<file path="src/rtl/rv64_pkg.sv">
// rv64_pkg: shared definitions for the RV64 execute-stage divide unit.
//   XLEN           operand/result width (64 only)
//   DIV_ITERS      quotient bits produced, one per CALC cycle
//   CNT_W          width of the CALC iteration counter
//   div_op_t       DIV / DIVU / REM / REMU encodings (matches the op port)
//   divrem_state_t IDLE / CALC / FIX / DONE
package rv64_pkg;

  localparam int XLEN      = 64;
  localparam int DIV_ITERS = 64;
  localparam int CNT_W     = $clog2(DIV_ITERS);

  typedef enum logic [1:0] {
    DIV  = 2'b00,
    DIVU = 2'b01,
    REM  = 2'b10,
    REMU = 2'b11
  } div_op_t;

  typedef enum logic [1:0] {
    IDLE = 2'b00,
    CALC = 2'b01,
    FIX  = 2'b10,
    DONE = 2'b11
  } divrem_state_t;

  // True for the ops that treat operands as two's-complement numbers.
  function automatic logic op_is_signed(input div_op_t o);
    return (o == DIV) || (o == REM);
  endfunction

  // True for the ops that return the remainder rather than the quotient.
  function automatic logic op_is_rem(input div_op_t o);
    return (o == REM) || (o == REMU);
  endfunction

endpackage

</file>
<file path="src/rtl/divrem64_if.sv">
// divrem64_if: request/response bundle between the issue logic and the
// divide unit.
//   in_valid/in_ready   request handshake carrying op, a (dividend), b (divisor)
//   flush               abort whatever is in flight
//   out_valid/out_ready response handshake carrying result
// master = pipeline side, slave = divide unit.
interface divrem64_if;
  import rv64_pkg::*;

  logic            in_valid;
  logic            in_ready;
  logic [1:0]      op;
  logic [XLEN-1:0] a;
  logic [XLEN-1:0] b;
  logic            flush;
  logic            out_valid;
  logic            out_ready;
  logic [XLEN-1:0] result;

  modport master (
    output in_valid, op, a, b, flush, out_ready,
    input  in_ready, out_valid, result
  );

  modport slave (
    input  in_valid, op, a, b, flush, out_ready,
    output in_ready, out_valid, result
  );

endinterface

</file>
<file path="src/rtl/xor64b.sv">
// xor64b: conditional bitwise inversion of a 64-bit word.
//   x   in  64  data word
//   inv in  1   invert every bit when high
//   y   out 64  x ^ {64{inv}}
// Adding inv to y afterwards gives a conditional two's-complement negation.
module xor64b (
  input  logic [63:0] x,
  input  logic        inv,
  output logic [63:0] y
);

  assign y = x ^ {64{inv}};

endmodule

</file>
<file path="src/rtl/divrem64.sv">
// divrem64: iterative radix-2 restoring divider for RV64M DIV/DIVU/REM/REMU.
//   clk, rst_n  clock and asynchronous active-low reset
//   bus         divrem64_if.slave: request (in_valid/in_ready, op, a, b),
//               flush, response (out_valid/out_ready, result)
// Signed ops divide magnitudes and fix the signs afterwards. Divide-by-zero
// and the signed overflow case bypass the iteration and finish in one cycle.
module divrem64
  import rv64_pkg::*;
(
  input  logic       clk,
  input  logic       rst_n,
  divrem64_if.slave  bus
);

  divrem_state_t   state_r;
  div_op_t         op_r;
  logic            quo_neg_r;
  logic            rem_neg_r;
  logic [CNT_W-1:0] cnt_r;
  logic [XLEN-1:0] rem_r;
  logic [XLEN-1:0] quo_r;
  logic [XLEN-1:0] dvs_r;
  logic [XLEN-1:0] result_r;

  div_op_t         op_in_s;
  logic            in_signed_s;
  logic            a_neg_s;
  logic            b_neg_s;
  logic [XLEN-1:0] a_inv_s;
  logic [XLEN-1:0] b_inv_s;
  logic [XLEN-1:0] a_abs_s;
  logic [XLEN-1:0] b_abs_s;
  logic            b_zero_s;
  logic            ovf_s;
  logic [XLEN-1:0] special_s;

  logic [XLEN:0]   rem_sh_s;
  logic [XLEN:0]   diff_s;
  logic            ge_s;
  logic [XLEN-1:0] rem_nxt_s;
  logic [XLEN-1:0] quo_nxt_s;

  logic [XLEN-1:0] fix_src_s;
  logic            fix_neg_s;
  logic [XLEN-1:0] fix_inv_s;
  logic [XLEN-1:0] fix_res_s;

  assign op_in_s     = div_op_t'(bus.op);
  assign in_signed_s = op_is_signed(op_in_s);
  assign a_neg_s     = in_signed_s & bus.a[XLEN-1];
  assign b_neg_s     = in_signed_s & bus.b[XLEN-1];

  // Operand magnitudes: one inverter per operand since both are latched together.
  xor64b u_inv_a (.x(bus.a), .inv(a_neg_s), .y(a_inv_s));
  xor64b u_inv_b (.x(bus.b), .inv(b_neg_s), .y(b_inv_s));

  assign a_abs_s  = a_inv_s + {{(XLEN-1){1'b0}}, a_neg_s};
  assign b_abs_s  = b_inv_s + {{(XLEN-1){1'b0}}, b_neg_s};
  assign b_zero_s = (bus.b == {XLEN{1'b0}});
  assign ovf_s    = in_signed_s
                  & (bus.a == {1'b1, {(XLEN-1){1'b0}}})
                  & (bus.b == {XLEN{1'b1}});

  // Result for the cases that skip iteration (RISC-V defined values).
  always_comb begin
    special_s = {XLEN{1'b0}};
    if (b_zero_s) begin
      special_s = op_is_rem(op_in_s) ? bus.a : {XLEN{1'b1}};
    end else begin
      special_s = op_is_rem(op_in_s) ? {XLEN{1'b0}} : bus.a;
    end
  end

  // One restoring step: shift the dividend MSB into rem, trial-subtract.
  // The shifted remainder needs XLEN+1 bits; if its top bit is set it is
  // certainly >= divisor, otherwise the subtraction borrow decides.
  assign rem_sh_s  = {rem_r, quo_r[XLEN-1]};
  assign diff_s    = rem_sh_s - {1'b0, dvs_r};
  assign ge_s      = rem_sh_s[XLEN] | ~diff_s[XLEN];
  assign rem_nxt_s = ge_s ? diff_s[XLEN-1:0] : rem_sh_s[XLEN-1:0];
  assign quo_nxt_s = {quo_r[XLEN-2:0], ge_s};

  // Final sign correction on whichever of quotient/remainder is returned.
  assign fix_src_s = op_is_rem(op_r) ? rem_r : quo_r;
  assign fix_neg_s = op_is_signed(op_r) & (op_is_rem(op_r) ? rem_neg_r : quo_neg_r);

  xor64b u_inv_res (.x(fix_src_s), .inv(fix_neg_s), .y(fix_inv_s));

  assign fix_res_s = fix_inv_s + {{(XLEN-1){1'b0}}, fix_neg_s};

  // Control FSM and datapath registers; flush outranks any new request.
  always_ff @(posedge clk or negedge rst_n) begin
    if (!rst_n) begin
      state_r   <= IDLE;
      op_r      <= DIV;
      quo_neg_r <= 1'b0;
      rem_neg_r <= 1'b0;
      cnt_r     <= {CNT_W{1'b0}};
      rem_r     <= {XLEN{1'b0}};
      quo_r     <= {XLEN{1'b0}};
      dvs_r     <= {XLEN{1'b0}};
      result_r  <= {XLEN{1'b0}};
    end else if (bus.flush) begin
      state_r <= IDLE;
    end else begin
      case (state_r)
        IDLE: begin
          if (bus.in_valid) begin
            op_r      <= op_in_s;
            quo_neg_r <= in_signed_s & (bus.a[XLEN-1] ^ bus.b[XLEN-1]);
            rem_neg_r <= in_signed_s & bus.a[XLEN-1];
            quo_r     <= a_abs_s;
            rem_r     <= {XLEN{1'b0}};
            dvs_r     <= b_abs_s;
            cnt_r     <= CNT_W'(DIV_ITERS - 1);
            if (b_zero_s || ovf_s) begin
              result_r <= special_s;
              state_r  <= DONE;
            end else begin
              state_r <= CALC;
            end
          end else begin
            state_r <= IDLE;
          end
        end
        CALC: begin
          rem_r <= rem_nxt_s;
          quo_r <= quo_nxt_s;
          if (cnt_r == {CNT_W{1'b0}}) begin
            state_r <= FIX;
          end else begin
            cnt_r <= cnt_r - {{(CNT_W-1){1'b0}}, 1'b1};
          end
        end
        FIX: begin
          result_r <= fix_res_s;
          state_r  <= DONE;
        end
        DONE: begin
          if (bus.out_ready) begin
            state_r <= IDLE;
          end else begin
            state_r <= DONE;
          end
        end
        default: begin
          state_r <= IDLE;
        end
      endcase
    end
  end

  assign bus.in_ready  = (state_r == IDLE);
  assign bus.out_valid = (state_r == DONE);
  assign bus.result    = result_r;

endmodule

</file>
<file path="src/flat_wrapper.sv">
// flat-port wrapper written by rule: the top's interface ports become plain ports
module divrem64_flat import rv64_pkg::*;
  (clk, rst_n, bus_in_valid, bus_op, bus_a, bus_b, bus_flush, bus_out_ready, bus_in_ready, bus_out_valid, bus_result);
  divrem64_if bus_i ();
  input  logic clk;
  input  logic rst_n;
  input wire logic [$bits(bus_i.in_valid)-1:0] bus_in_valid;
  input wire logic [$bits(bus_i.op)-1:0] bus_op;
  input wire logic [$bits(bus_i.a)-1:0] bus_a;
  input wire logic [$bits(bus_i.b)-1:0] bus_b;
  input wire logic [$bits(bus_i.flush)-1:0] bus_flush;
  input wire logic [$bits(bus_i.out_ready)-1:0] bus_out_ready;
  output wire logic [$bits(bus_i.in_ready)-1:0] bus_in_ready;
  output wire logic [$bits(bus_i.out_valid)-1:0] bus_out_valid;
  output wire logic [$bits(bus_i.result)-1:0] bus_result;
  assign bus_i.in_valid = bus_in_valid;
  assign bus_i.op = bus_op;
  assign bus_i.a = bus_a;
  assign bus_i.b = bus_b;
  assign bus_i.flush = bus_flush;
  assign bus_i.out_ready = bus_out_ready;
  assign bus_in_ready = bus_i.in_ready;
  assign bus_out_valid = bus_i.out_valid;
  assign bus_result = bus_i.result;
  divrem64 u_core (.clk(clk), .rst_n(rst_n), .bus(bus_i));
endmodule
</file>
<file path="config.mk">
export PLATFORM = ihp-sg13g2
export DESIGN_NAME = divrem64_flat
export DESIGN_NICKNAME = d
export VERILOG_FILES = /design/src/rtl/rv64_pkg.sv /design/src/rtl/divrem64_if.sv /design/src/rtl/xor64b.sv /design/src/rtl/divrem64.sv /design/src/flat_wrapper.sv
export SDC_FILE = /design/constraint.sdc
export NUM_CORES = 1
export LEC_CHECK = 0
export ABC_CLOCK_PERIOD_IN_PS = 2880
export BUFFER_PORTS_ARGS = -buffer_cell sg13g2_buf_2
export CAP_MARGIN = 20
export CORE_AREA = 20 20 289 319
export CTS_BUF_LIST = sg13g2_buf_16
export DETAILED_ROUTE_END_ITERATION = 7
export DIE_AREA = 0 0 309 339
export PLACE_DENSITY = 0.78
export REMOVE_ABC_BUFFERS = 1
export SYNTH_ARGS = -nofsm -noshare
export SYNTH_HDL_FRONTEND = slang
export SYNTH_SLANG_ARGS = --single-unit
export TNS_END_PERCENT = 1
</file>
<file path="constraint.sdc">
create_clock -name clk -period 2.88 [get_ports clk]
set_clock_uncertainty 0.1 [all_clocks]
set_input_delay 0.864 -clock clk [delete_from_list [all_inputs] [get_ports clk]]
set_output_delay 0.864 -clock clk [all_outputs]
set_load 0.02 [all_outputs]
</file>
==> key figures, run 1 <==
Logic synthesis
  – Largest family of logic cells by synthesized area: simple AND/OR/NAND/NOR gates
  – Post-synth top area cell: dfrbpq_1
  – Top cell type's share of synthesized area: 29.7%
  – Synth Register Bits: 268
  – Area share of and/or/nand/nor cells after synthesis: 25.2%
  – Multiplexer area fraction after synthesis: 2.48%
  – Synth Instances: 3410
  – Yosys warns: 1
  – Post-synthesis cell type count: 39
  – Area of the mapped netlist: 44200 sq um
  – Compound-Gate Fraction of Synth Area: 19.0%
  – Seq/Total Area, Yosys: 29.7%
  – Syn Area/Cell: 13.0 sq um
  – Ranking of synthesized cells by area: dfrbpq_1, xnor2_1, o21ai_1, buf_1, a21oi_1
  – Synth Flop Type: dfrbpq_1
  – Post-synthesis xor/xnor area fraction: 11.7%

Worst hold path
  – Hold worst-path end: u_core.bus.result[54]
  – Worst Hold Depth: 2
  – Hold_sp: u_core.bus.result[54]
  – HP Class: flop to flop

STA
  – Pins over their fanout limit: 0
  – Final period util: 97.2%
  – Fmax: 0.357 GHz
  – Final setup viols: 0
  – Max_slew headroom: 73.8%
  – Final max-slew violation count: 0
  – Tightest Pin Transition: 657 ps
  – Post-route minimum period: 2800 ps
  – RSZ-0062 raised after global routing: yes
  – Final hold vios: 0

Global route
  – Global-route wire length before repair: 160 mm
  – Overflow left after global routing: 0
  – Largest net degree at the start of global routing: 9
  – Vias in the first global route: 24095
  – Antenna violations before repair: 0
  – GR Util All Layers: 12.7%

Critical path
  – Critical Path AT: 2840 ps
  – Reg2reg path depth: 19
  – Reg2reg setup slack: 100 ps
  – Critical Path Sink Type: flop
  – R2R Path End: u_core.bus.result[61]
  – Critical path required time: 2920 ps
  – RR Startpoint: u_core.op_r[1]
  – CP startpoint kind: primary input
  – Worst-path fanout max: 6
  – CP Class: primary input to flop

Clock tree
  – Worst-path clk slew: 30 ps
  – CTS root buffer: buf_16
  – TritonCTS Buffers: 43
  – Worst-Skew Late Latency: 270 ps
  – CTS tree: done
  – CTS max path bufs: 3
  – # clock sinks: 268
  – Htree depth: 3

Floorplan
  – Cell Rows: 78
  – # Taps: 0
  – Chip width: 309 um
  – Core Area: 79300 sq um
  – I/O Pins: 201
  – Die H: 339 um
  – Die area: 105000 sq um
  – Initial Util: 55.7%

Routing
  – Final ANT Viol Nets: 0
  – Mean routed wirelength per cell: 27.8 um
  – Total iterations of the first detailed-routing run: 5
  – Drt drc: 0
  – Detailed Route Iter0 Violations: 1847
  – Via/cell ratio: 6.68
  – Final WL: 105 mm
  – Vias: 25293
  – Metal3 WL: 47.1 mm
  – Highest metal used: Metal5
  – DR WL Metal4: 8.62 mm
  – Metal2 wire length: 49.6 mm

Finish
  – Cell area after layout: 49400 sq um
  – Final core occ: 62.3%
  – P&R area growth vs syn: 11.7%
  – # diodes: 0
  – Nets: 3914
  – Share of post-route cells with drive strength above 1: 11.0%

Place
  – DP Wirelength: 87.2 mm
  – DP Area: 46700 sq um
  – Number of I/O port buffers: 200
  – GPL Wtd Cong: 0.544

Power and ir drop
  – Pwr dens: 417 nW/um^2
  – Maximum vdd drop: 0.00787 V
  – P_leak: 2160 nW

Flow run
  – Max Cap Viol: 0

Outcome
  – Status: finished, final reports clean
## layer usage
layer / up-vias / track usage, %
Metal2: 11599 / 29.9
Metal5: - / 0
Metal3: 1256 / 20.5
Metal4: 21 / 1.22
Metal1: 12417 / -
## state kept, by name, summed over array words and instances, names as in the netlist
register / count
u_core.rem_neg_r: 1
u_core.op_r: 2
u_core.dvs_r: 64
u_core.cnt_r: 6
u_core.state_r: 2
u_core.rem_r: 64
u_core.bus.result: 64
u_core.quo_neg_r: 1
u_core.quo_r: 64
## placed cells by master (no fill, tap or decap), types with 73 or more instances in the layout
cell and instances:
a21o_1 99, nor2_1 236, o21ai_1 316, nand3_1 73, buf_1 503, a221oi_1 84
a22oi_1 74, nand2b_1 93, dfrbpq_1 266, xor2_1 110, inv_1 175, xnor2_1 247
nand2_1 296, buf_2 253, a21oi_1 240, nor3_1 152, nor2b_1 79
## power by group
group | switching [mW] | internal [mW] | total, mW
clock | 1.18 | 2.47 | 3.66
sequential | 1.03 | 7.09 | 8.12
combinational | 5.05 | 3.74 | 8.79
## how the worst max path moves through the flow
stage,from,endpoint,cells past startpoint,slack [ps]
after floorplan,bus_b[0],u_core.bus.result[60],13,-4040
after global placement,bus_b[0],u_core.bus.result[55],16,-230
after detailed placement,bus_b[0],u_core.bus.result[34],17,-340
after CTS,u_core.op_r[1],u_core.bus.result[61],17,-30
after global routing,bus_b[3],u_core.bus.result[34],17,-70
final,bus_op[0],u_core.quo_r[59],16,80
## cell families after synthesis
family | after synthesis
AO/OA/AOI/OAI | 819
XOR/XNOR | 357
buffers and inverters | 662
flip-flops | 268
multiplexers | 56
AND/OR/NAND/NOR | 1248
## through the flow
step	hold WS [ps]	power, mW	worst slack (ps)	cells	setup TNS, ps
floorplan	174	13.8	-4040	2923	-715340
global placement	172	16.2	-230	3728	-12370
detailed placement	176	16.6	-336	3731	-17050
CTS	184	20.3	-30.1	3781	-45.2
global route	196	21.7	-74.9	3784	-476
finish	179	20.6	80.0	3784	0
## critical path: stages
cell and delay, ps:
buf_2 90, nand2b_1 100, buf_8 100, buf_1 80, nand3_1 100, mux2_1 150, a21o_1 120, or3_1 180
nor3_2 170, nand2_1 120, a21oi_2 90, o21ai_1 80, nand2b_1 160, o21ai_1 150, xor2_1 190, o21ai_1 100
## what timing repair did
| item | in CTS | in global routing |
|---|---|---|
| pin swaps | 0 | 30 |
| gates resized for setup | 3 | 68 |
| hold buffers | 0 | 0 |
| endpoints found under the setup margin | 12 | 113 |
| setup buffers | 0 | 3 |
| gates cloned | 0 | 0 |
## Yosys cell counts (84+ instances only)
cell,instances
dfrbpq_1,268
a221oi_1,84
nor2_1,241
nand2_1,297
buf_1,342
a21o_1,99
buf_2,92
a21oi_1,244
inv_1,175
xnor2_1,247
o21ai_1,316
xor2_1,110
nand2b_1,94
nor3_1,166
## cell type report
class                   instances  area, sq um
clock inverters                 1         10.9
inverters                     175          953
repair buffers                811         7080
clock buffers                  49         2220
multi-input cells            2480        26000
flip-flops and latches        268        13100
fillers                      4177        29900
No activity file was read; power rests on OpenSTA's default activity.
==> run 2, diff against run 1 <==
- ABC_CLOCK_PERIOD_IN_PS: 2880 -> 3550
- PLACE_DENSITY: 0.78 -> 0.75
- RECOVER_POWER: default -> 100
- clock period: 2.88 -> 3.55 ns (I/O delays scaled with it)
==> run 2 against run 1 <==
Non-clock buffer count decreased by 258. Die area unchanged. Critical endpoint is now u_core.quo_r[62]. Cell count decreased by 6.8%. Largest cell class unchanged. Setup slack improved by 51 ps. Via count decreased by 4.8%.
==> key figures, run 2 (synthesis results as in run 1) <==
STA
  – Max_slew headroom: 75.7% (was 73.8%)
  – Final period util: 96.3%
  – PnR worst setup slack: 131 ps (was 80.0 ps)
  – Post-route minimum period: 3420 ps
  – Final hold vios: 0 (unchanged)
  – Pins over their fanout limit: 0 (unchanged)
  – Tightest Pin Transition: 609 ps (was 657 ps)
  – Final max-slew violation count: 0 (unchanged)
  – Final setup viols: 0 (unchanged)
  – RSZ-0062 raised after global routing: no (was yes)
  – Fmax: 0.292 GHz
  – Fin Setup TNS: 0 ps (unchanged)

Clock tree
  – Worst-path clk slew: 30 ps (about the same)
  – Post-CTS setup buffer count: 0 (unchanged)
  – PostCTS Resize Cnt: 0 (was 3)
  – Worst-Skew Late Latency: 270 ps (about the same)
  – CTS tree: done (unchanged)
  – Hold bufs inserted after CTS: 0 (unchanged)
  – Htree depth: 3 (unchanged)
  – CTS root buffer: buf_16 (unchanged)
  – CTS max path bufs: 3 (unchanged)
  – TritonCTS Buffers: 43 (unchanged)
  – # clock sinks: 268 (unchanged)

Power and ir drop
  – Maximum vdd drop: 0.00776 V (was 0.00787 V)
  – P_leak: 2290 nW (was 2160 nW)
  – Pwr dens: 348 nW/um^2 (was 417 nW/um^2)

Routing
  – Mean routed wirelength per cell: 28.6 um (was 27.8 um)
  – Final ANT Viol Nets: 0 (unchanged)
  – Total iterations of the first detailed-routing run: 5 (unchanged)
  – Detailed Route Iter0 Violations: 1512 (was 1847)
  – Final WL: 101 mm (was 105 mm)
  – Via/cell ratio: 6.83 (was 6.68)
  – Drt drc: 0 (unchanged)
  – Vias: 24091 (was 25293)

Floorplan
  – # Taps: 0 (unchanged)
  – Die H: 339 um (unchanged)
  – Die area: 105000 sq um (unchanged)
  – Chip width: 309 um (unchanged)
  – Cell Rows: 78 (unchanged)
  – Core Area: 79300 sq um (unchanged)
  – I/O Pins: 201 (unchanged)
  – Initial Util: 55.7% (unchanged)

Global route
  – Largest net degree at the start of global routing: 9 (unchanged)
  – Global-route wire length before repair: 153 mm (was 160 mm)
  – GR Util All Layers: 12.1% (was 12.7%)
  – Vias in the first global route: 22878 (was 24095)
  – Overflow left after global routing: 0 (unchanged)
  – Antenna violations before repair: 0 (unchanged)

Finish
  – Commonest cells after routing, fill and taps aside: buf_1, o21ai_1, nand2_1 (unchanged)
  – Nets: 3656 (was 3914)
  – P&R area growth vs syn: 5.16% (was 11.7%)
  – Share of post-route cells with drive strength above 1: 5.98% (was 11.0%)
  – # diodes: 0 (unchanged)
  – Leading cell type in the layout, fill and taps excluded: buf_1 (unchanged)

Place
  – Number of I/O port buffers: 200 (unchanged)
  – Dpl ws: 9.69 ps (was -336 ps)
  – DP Wirelength: 83.2 mm (was 87.2 mm)
  – GPL Wtd Cong: 0.525 (was 0.544)

Critical path
  – Crit-path max cell delay: 220 ps (was 190 ps)
  – Critical path required time: 3590 ps (was 2920 ps)
  – Critical Path AT: 3460 ps (was 2840 ps)
  – CP startpoint kind: primary input (unchanged)
  – Critical Path Most Common Cell: o21ai_1 (unchanged)
  – CP bufs+invs: 3 (unchanged)
  – Critical Path Sink Type: flop (unchanged)
  – Worst-path fanout max: 8 (was 6)
  – CP cell instances: buf_2 -> nor2b_1 -> buf_1 -> buf_1 -> nand2_1 -> a21o_1 -> or3_1 -> nor3_2 -> nand2_1 -> a21oi_2 -> o21ai_1 -> nand2b_1 -> o21ai_1 -> xor2_1 -> o21ai_1 (was buf_2 -> nand2b_1 -> buf_8 -> buf_1 -> nand3_1 -> mux2_1 -> a21o_1 -> or3_1 -> nor3_2 -> nand2_1 -> a21oi_2 -> o21ai_1 -> nand2b_1 -> o21ai_1 -> xor2_1 -> o21ai_1)
  – Critical Path Slowest Stage Cell: buf_1 (was xor2_1)
  – CP Class: primary input to flop (unchanged)
  – Largest delay share family, worst path: simple AND/OR/NAND/NOR gates (unchanged)

Worst hold path
  – HP Class: flop to flop (unchanged)

Outcome
  – Status: finished, final reports clean (unchanged)

Flow run
  – Max Cap Viol: 0 (unchanged)
run 2: where the power goes:
group          total (mW)  internal [mW]  switching, mW
combinational        6.56           2.69           3.87
sequential           6.65           5.75          0.898
clock                2.97           2.01          0.959
run 2: final timing paths:
path	start	end	slack (ps)	depth (start not counted)
setup reg to reg	u_core.op_r[1]	u_core.bus.result[61]	250	15
hold / removal	u_core.bus.result[16]	u_core.bus.result[16]	180	2
hold reg to reg	u_core.bus.result[16]	u_core.bus.result[16]	180	2
min in group asynchronous	rst_n	u_core.bus.result[28]	1160	1
max in group asynchronous	rst_n	u_core.rem_r[42]	1090	5
setup / recovery	bus_a[63]	u_core.quo_r[62]	130	15
run 2: tightest hold or removal path, delay by kind of cell, from the launching register on:
kind,cells,cell delay (ps)
compound gates,1,40
simple gates,1,30
flops,1,170
run 2: layout make-up:
type / count / area, sq um
fill: 4397 / 32800
multi-input combinational: 2480 / 25700
sequential: 268 / 13100
timing repair buffer: 553 / 4400
clock buffer: 49 / 2220
inverter: 175 / 953
clock inverter: 1 / 10.9
run 2: routing by layer:
metal	share of wire, %	track usage, %	wire (um)	vias up
Metal5	0.068	0	69	-
Metal4	6.5	0.650	6600	10
Metal3	45	19.9	45800	1040
Metal2	48	28.7	48500	11161
Metal1	-	-	-	11880
run 2: metrics by stage:
stage | hold WS, ps | cell area [sq um] | instances | power (mW) | utilization (%)
final | 179 | 46400 | 3526 | 16.2 | 58.6
after global placement | 173 | 44500 | 3476 | 12.9 | 56.2
after CTS | 184 | 46800 | 3526 | 16.2 | 59.0
after floorplan | 174 | 39900 | 2923 | 11.2 | -
after global routing | 189 | 46400 | 3526 | 17.0 | 58.6
after detailed placement | 176 | 44500 | 3476 | 13.2 | 56.2
==> run 3, diff against run 2 <==
==> constraint.sdc (replaced) <==
create_clock -name clk -period 3.55 [get_ports clk]
set_clock_uncertainty 0.1 [all_clocks]
set_input_delay 0.355 -clock clk [delete_from_list [all_inputs] [get_ports clk]]
set_output_delay 0.355 -clock clk [all_outputs]
set_load 0.02 [all_outputs]
==> run 3 against run 2 <==
Combinational power is essentially flat. Cell count is 0.74% lower. Sequential power hardly changed. Clock power about the same. Register-to-register slack better by 80 ps. Non-clock buffer count is 26 lower. Worst hold slack lost 3.4 ps. Highest routed layer unchanged.
==> key figures, run 3 (synthesis results as in run 1) <==
Outcome
  – Status: finished, final reports clean (unchanged)

Worst hold path
  – Worst Hold Depth: 2 (unchanged)
  – Hold_sp: u_core.bus.result[29] (was u_core.bus.result[16])
  – HP Class: flop to flop (unchanged)
  – Hold worst-path end: u_core.bus.result[29] (was u_core.bus.result[16])

STA
  – Fin Setup TNS: 0 ps (unchanged)
  – Final hold vios: 0 (unchanged)
  – RSZ-0062 raised after global routing: no (unchanged)
  – Final period util: 93.7% (was 96.3%)
  – Hold slack: 176 ps (was 179 ps)
  – Pins over their fanout limit: 0 (unchanged)
  – Tightest Pin Transition: 642 ps (was 609 ps)
  – Final max-slew violation count: 0 (unchanged)
  – Post-route minimum period: 3330 ps (was 3420 ps)
  – Fmax: 0.301 GHz (was 0.292 GHz)
  – Final setup viols: 0 (unchanged)
  – Max_slew headroom: 74.4% (was 75.7%)

Clock tree
  – Htree depth: 3 (unchanged)
  – # clock sinks: 268 (unchanged)
  – CTS root buffer: buf_16 (unchanged)
  – CTS max path bufs: 3 (unchanged)
  – Worst-path clk slew: 30 ps (about the same)
  – CTS tree: done (unchanged)
  – TritonCTS Buffers: 43 (unchanged)
  – Worst-Skew Late Latency: 270 ps (about the same)
  – Hold bufs inserted after CTS: 0 (unchanged)
  – PostCTS Resize Cnt: 0 (unchanged)
  – Post-CTS setup buffer count: 0 (unchanged)

Finish
  – Share of post-route cells with drive strength above 1: 5.60% (was 5.98%)
  – Nets: 3630 (was 3656)
  – Leading cell type in the layout, fill and taps excluded: buf_1 (unchanged)
  – # diodes: 0 (unchanged)
  – Commonest cells after routing, fill and taps aside: buf_1, o21ai_1, nand2_1 (unchanged)
  – Non-filler cells in the finished layout: 3500 (was 3526)
  – Final core occ: 58.2% (was 58.6%)
  – P&R area growth vs syn: 4.37% (was 5.16%)

Power and ir drop
  – Pwr Total: 16.2 mW (about the same)
  – Pwr dens: 351 nW/um^2 (was 348 nW/um^2)
  – Maximum vdd drop: 0.0183 V (was 0.00776 V)
  – P_leak: 2310 nW (was 2290 nW)

Routing
  – Via/cell ratio: 6.87 (was 6.83)
  – Detailed Route Iter0 Violations: 1835 (was 1512)
  – Mean routed wirelength per cell: 28.7 um (was 28.6 um)
  – Metal2 wire length: 47.2 mm (was 48.5 mm)
  – Final WL: 100 mm (was 101 mm)
  – Drt drc: 0 (unchanged)
  – Final ANT Viol Nets: 0 (unchanged)
  – Total iterations of the first detailed-routing run: 5 (unchanged)
  – DR WL Metal4: 7.82 mm (was 6.60 mm)
  – Metal3 WL: 45.4 mm (was 45.8 mm)
  – Vias: 24051 (was 24091)

Place
  – DP Wirelength: 83.0 mm (was 83.2 mm)
  – Number of I/O port buffers: 200 (unchanged)
  – GPL Wtd Cong: 0.524 (was 0.525)
  – Dpl cells: 3450 (was 3476)

Flow run
  – Max Cap Viol: 0 (unchanged)

Global route
  – Antenna violations before repair: 0 (unchanged)
  – GR Util All Layers: 12.1% (about the same)
  – Largest net degree at the start of global routing: 9 (unchanged)
  – Vias in the first global route: 22765 (was 22878)
  – Overflow left after global routing: 0 (unchanged)
  – Global-route wire length before repair: 153 mm (about the same)

Critical path
  – CP Class: primary input to flop (unchanged)
  – RR Startpoint: u_core.op_r[1] (unchanged)
  – Critical Path Sink Type: flop (unchanged)
  – CP startpoint kind: primary input (unchanged)
  – Critical path required time: 3590 ps (about the same)
  – Reg2reg path depth: 16 (was 15)
  – Worst-path fanout max: 8 (unchanged)
  – CP cell instances: buf_1 -> nand2b_1 -> buf_1 -> buf_1 -> nand3_1 -> o21ai_1 -> nand4_1 -> nor3_2 -> nand2_1 -> a21oi_1 -> o21ai_1 -> nand2b_1 -> o21ai_1 -> xor2_1 -> o21ai_1 (was buf_2 -> nor2b_1 -> buf_1 -> buf_1 -> nand2_1 -> a21o_1 -> or3_1 -> nor3_2 -> nand2_1 -> a21oi_2 -> o21ai_1 -> nand2b_1 -> o21ai_1 -> xor2_1 -> o21ai_1)
  – Setup crit start: bus_op[0] (was bus_a[63])
  – Crit-path max cell delay: 360 ps (was 220 ps)
  – Critical Path Slowest Stage Cell: nand4_1 (was buf_1)
  – CP bufs+invs: 3 (unchanged)
  – Critical Path AT: 3370 ps (was 3460 ps)
  – Largest delay share family, worst path: simple AND/OR/NAND/NOR gates (unchanged)
  – R2R Path End: u_core.bus.result[60] (was u_core.bus.result[61])
  – Reg2reg setup slack: 330 ps (was 250 ps)
  – Critical Path Most Common Cell: o21ai_1 (unchanged)

Floorplan
  – # Taps: 0 (unchanged)
  – I/O Pins: 201 (unchanged)
  – Cell Rows: 78 (unchanged)
  – Core Area: 79300 sq um (unchanged)
  – Die area: 105000 sq um (unchanged)
  – Die H: 339 um (unchanged)
  – Initial Util: 55.7% (unchanged)
  – Chip width: 309 um (unchanged)
run 3: cell count changes in the layout (fill, tap and decap cells not counted), moves of 2 or more:
| cell | delta |
|---|---|
| buf_1 | -18 |
| buf_8 | -6 |
| buf_4 | -2 |
| nor2_1 | +2 |
| nor2_2 | -2 |
| nor4_1 | +2 |
| nor4_2 | -2 |
run 3: worst max path at each step:
stage	end	slack, ps	cells past startpoint
3_5_place_dp	u_core.quo_r[62]	390	13
5_1_grt	u_core.bus.result[60]	70	16
3_3_place_gp	u_core.bus.result[55]	460	17
4_1_cts	u_core.bus.result[60]	410	16
6_report	u_core.quo_r[62]	220	15
2_1_floorplan	u_core.bus.result[60]	-2860	13
run 3: routing by layer:
| metal | global-route usage [%] | share of wire (%) |
|---|---|---|
| Metal2 | 29.0 | 47 |
| Metal3 | 19.5 | 45 |
| Metal4 | 0.902 | 7.8 |
| Metal5 | 0 | 0.069 |
run 3: where the power goes:
part | switching, mW | total, mW | internal, mW
sequential | 0.908 | 6.65 | 5.75
clock | 0.977 | 2.99 | 2.01
combinational | 3.85 | 6.53 | 2.69
run 3: cell type report:
cell class | count | area [sq um]
clock buffers | 49 | 2220
clock inverters | 1 | 10.9
fillers | 4410 | 33200
inverters | 175 | 953
multi-input cells | 2480 | 25700
flip-flops and latches | 268 | 13100
repair buffers | 527 | 4100
run 3: worst register-to-register path, delay by kind of cell (launching register included):
| kind | cells | stage delay, ps |
|---|---|---|
| flops | 1 | 270 |
| xor+xnor | 1 | 80 |
| buf+inv | 4 | 570 |
| compound gates | 1 | 160 |
| simple gates | 8 | 1510 |
| mux | 2 | 430 |
run 3: per-stage QoR:
step | setup WS (ps) | area [sq um]
after floorplan | -2860 | 39900
after global placement | 458 | 44200
after detailed placement | 388 | 44200
after CTS | 412 | 46400
after global routing | 73.5 | 46100
final | 224 | 46100
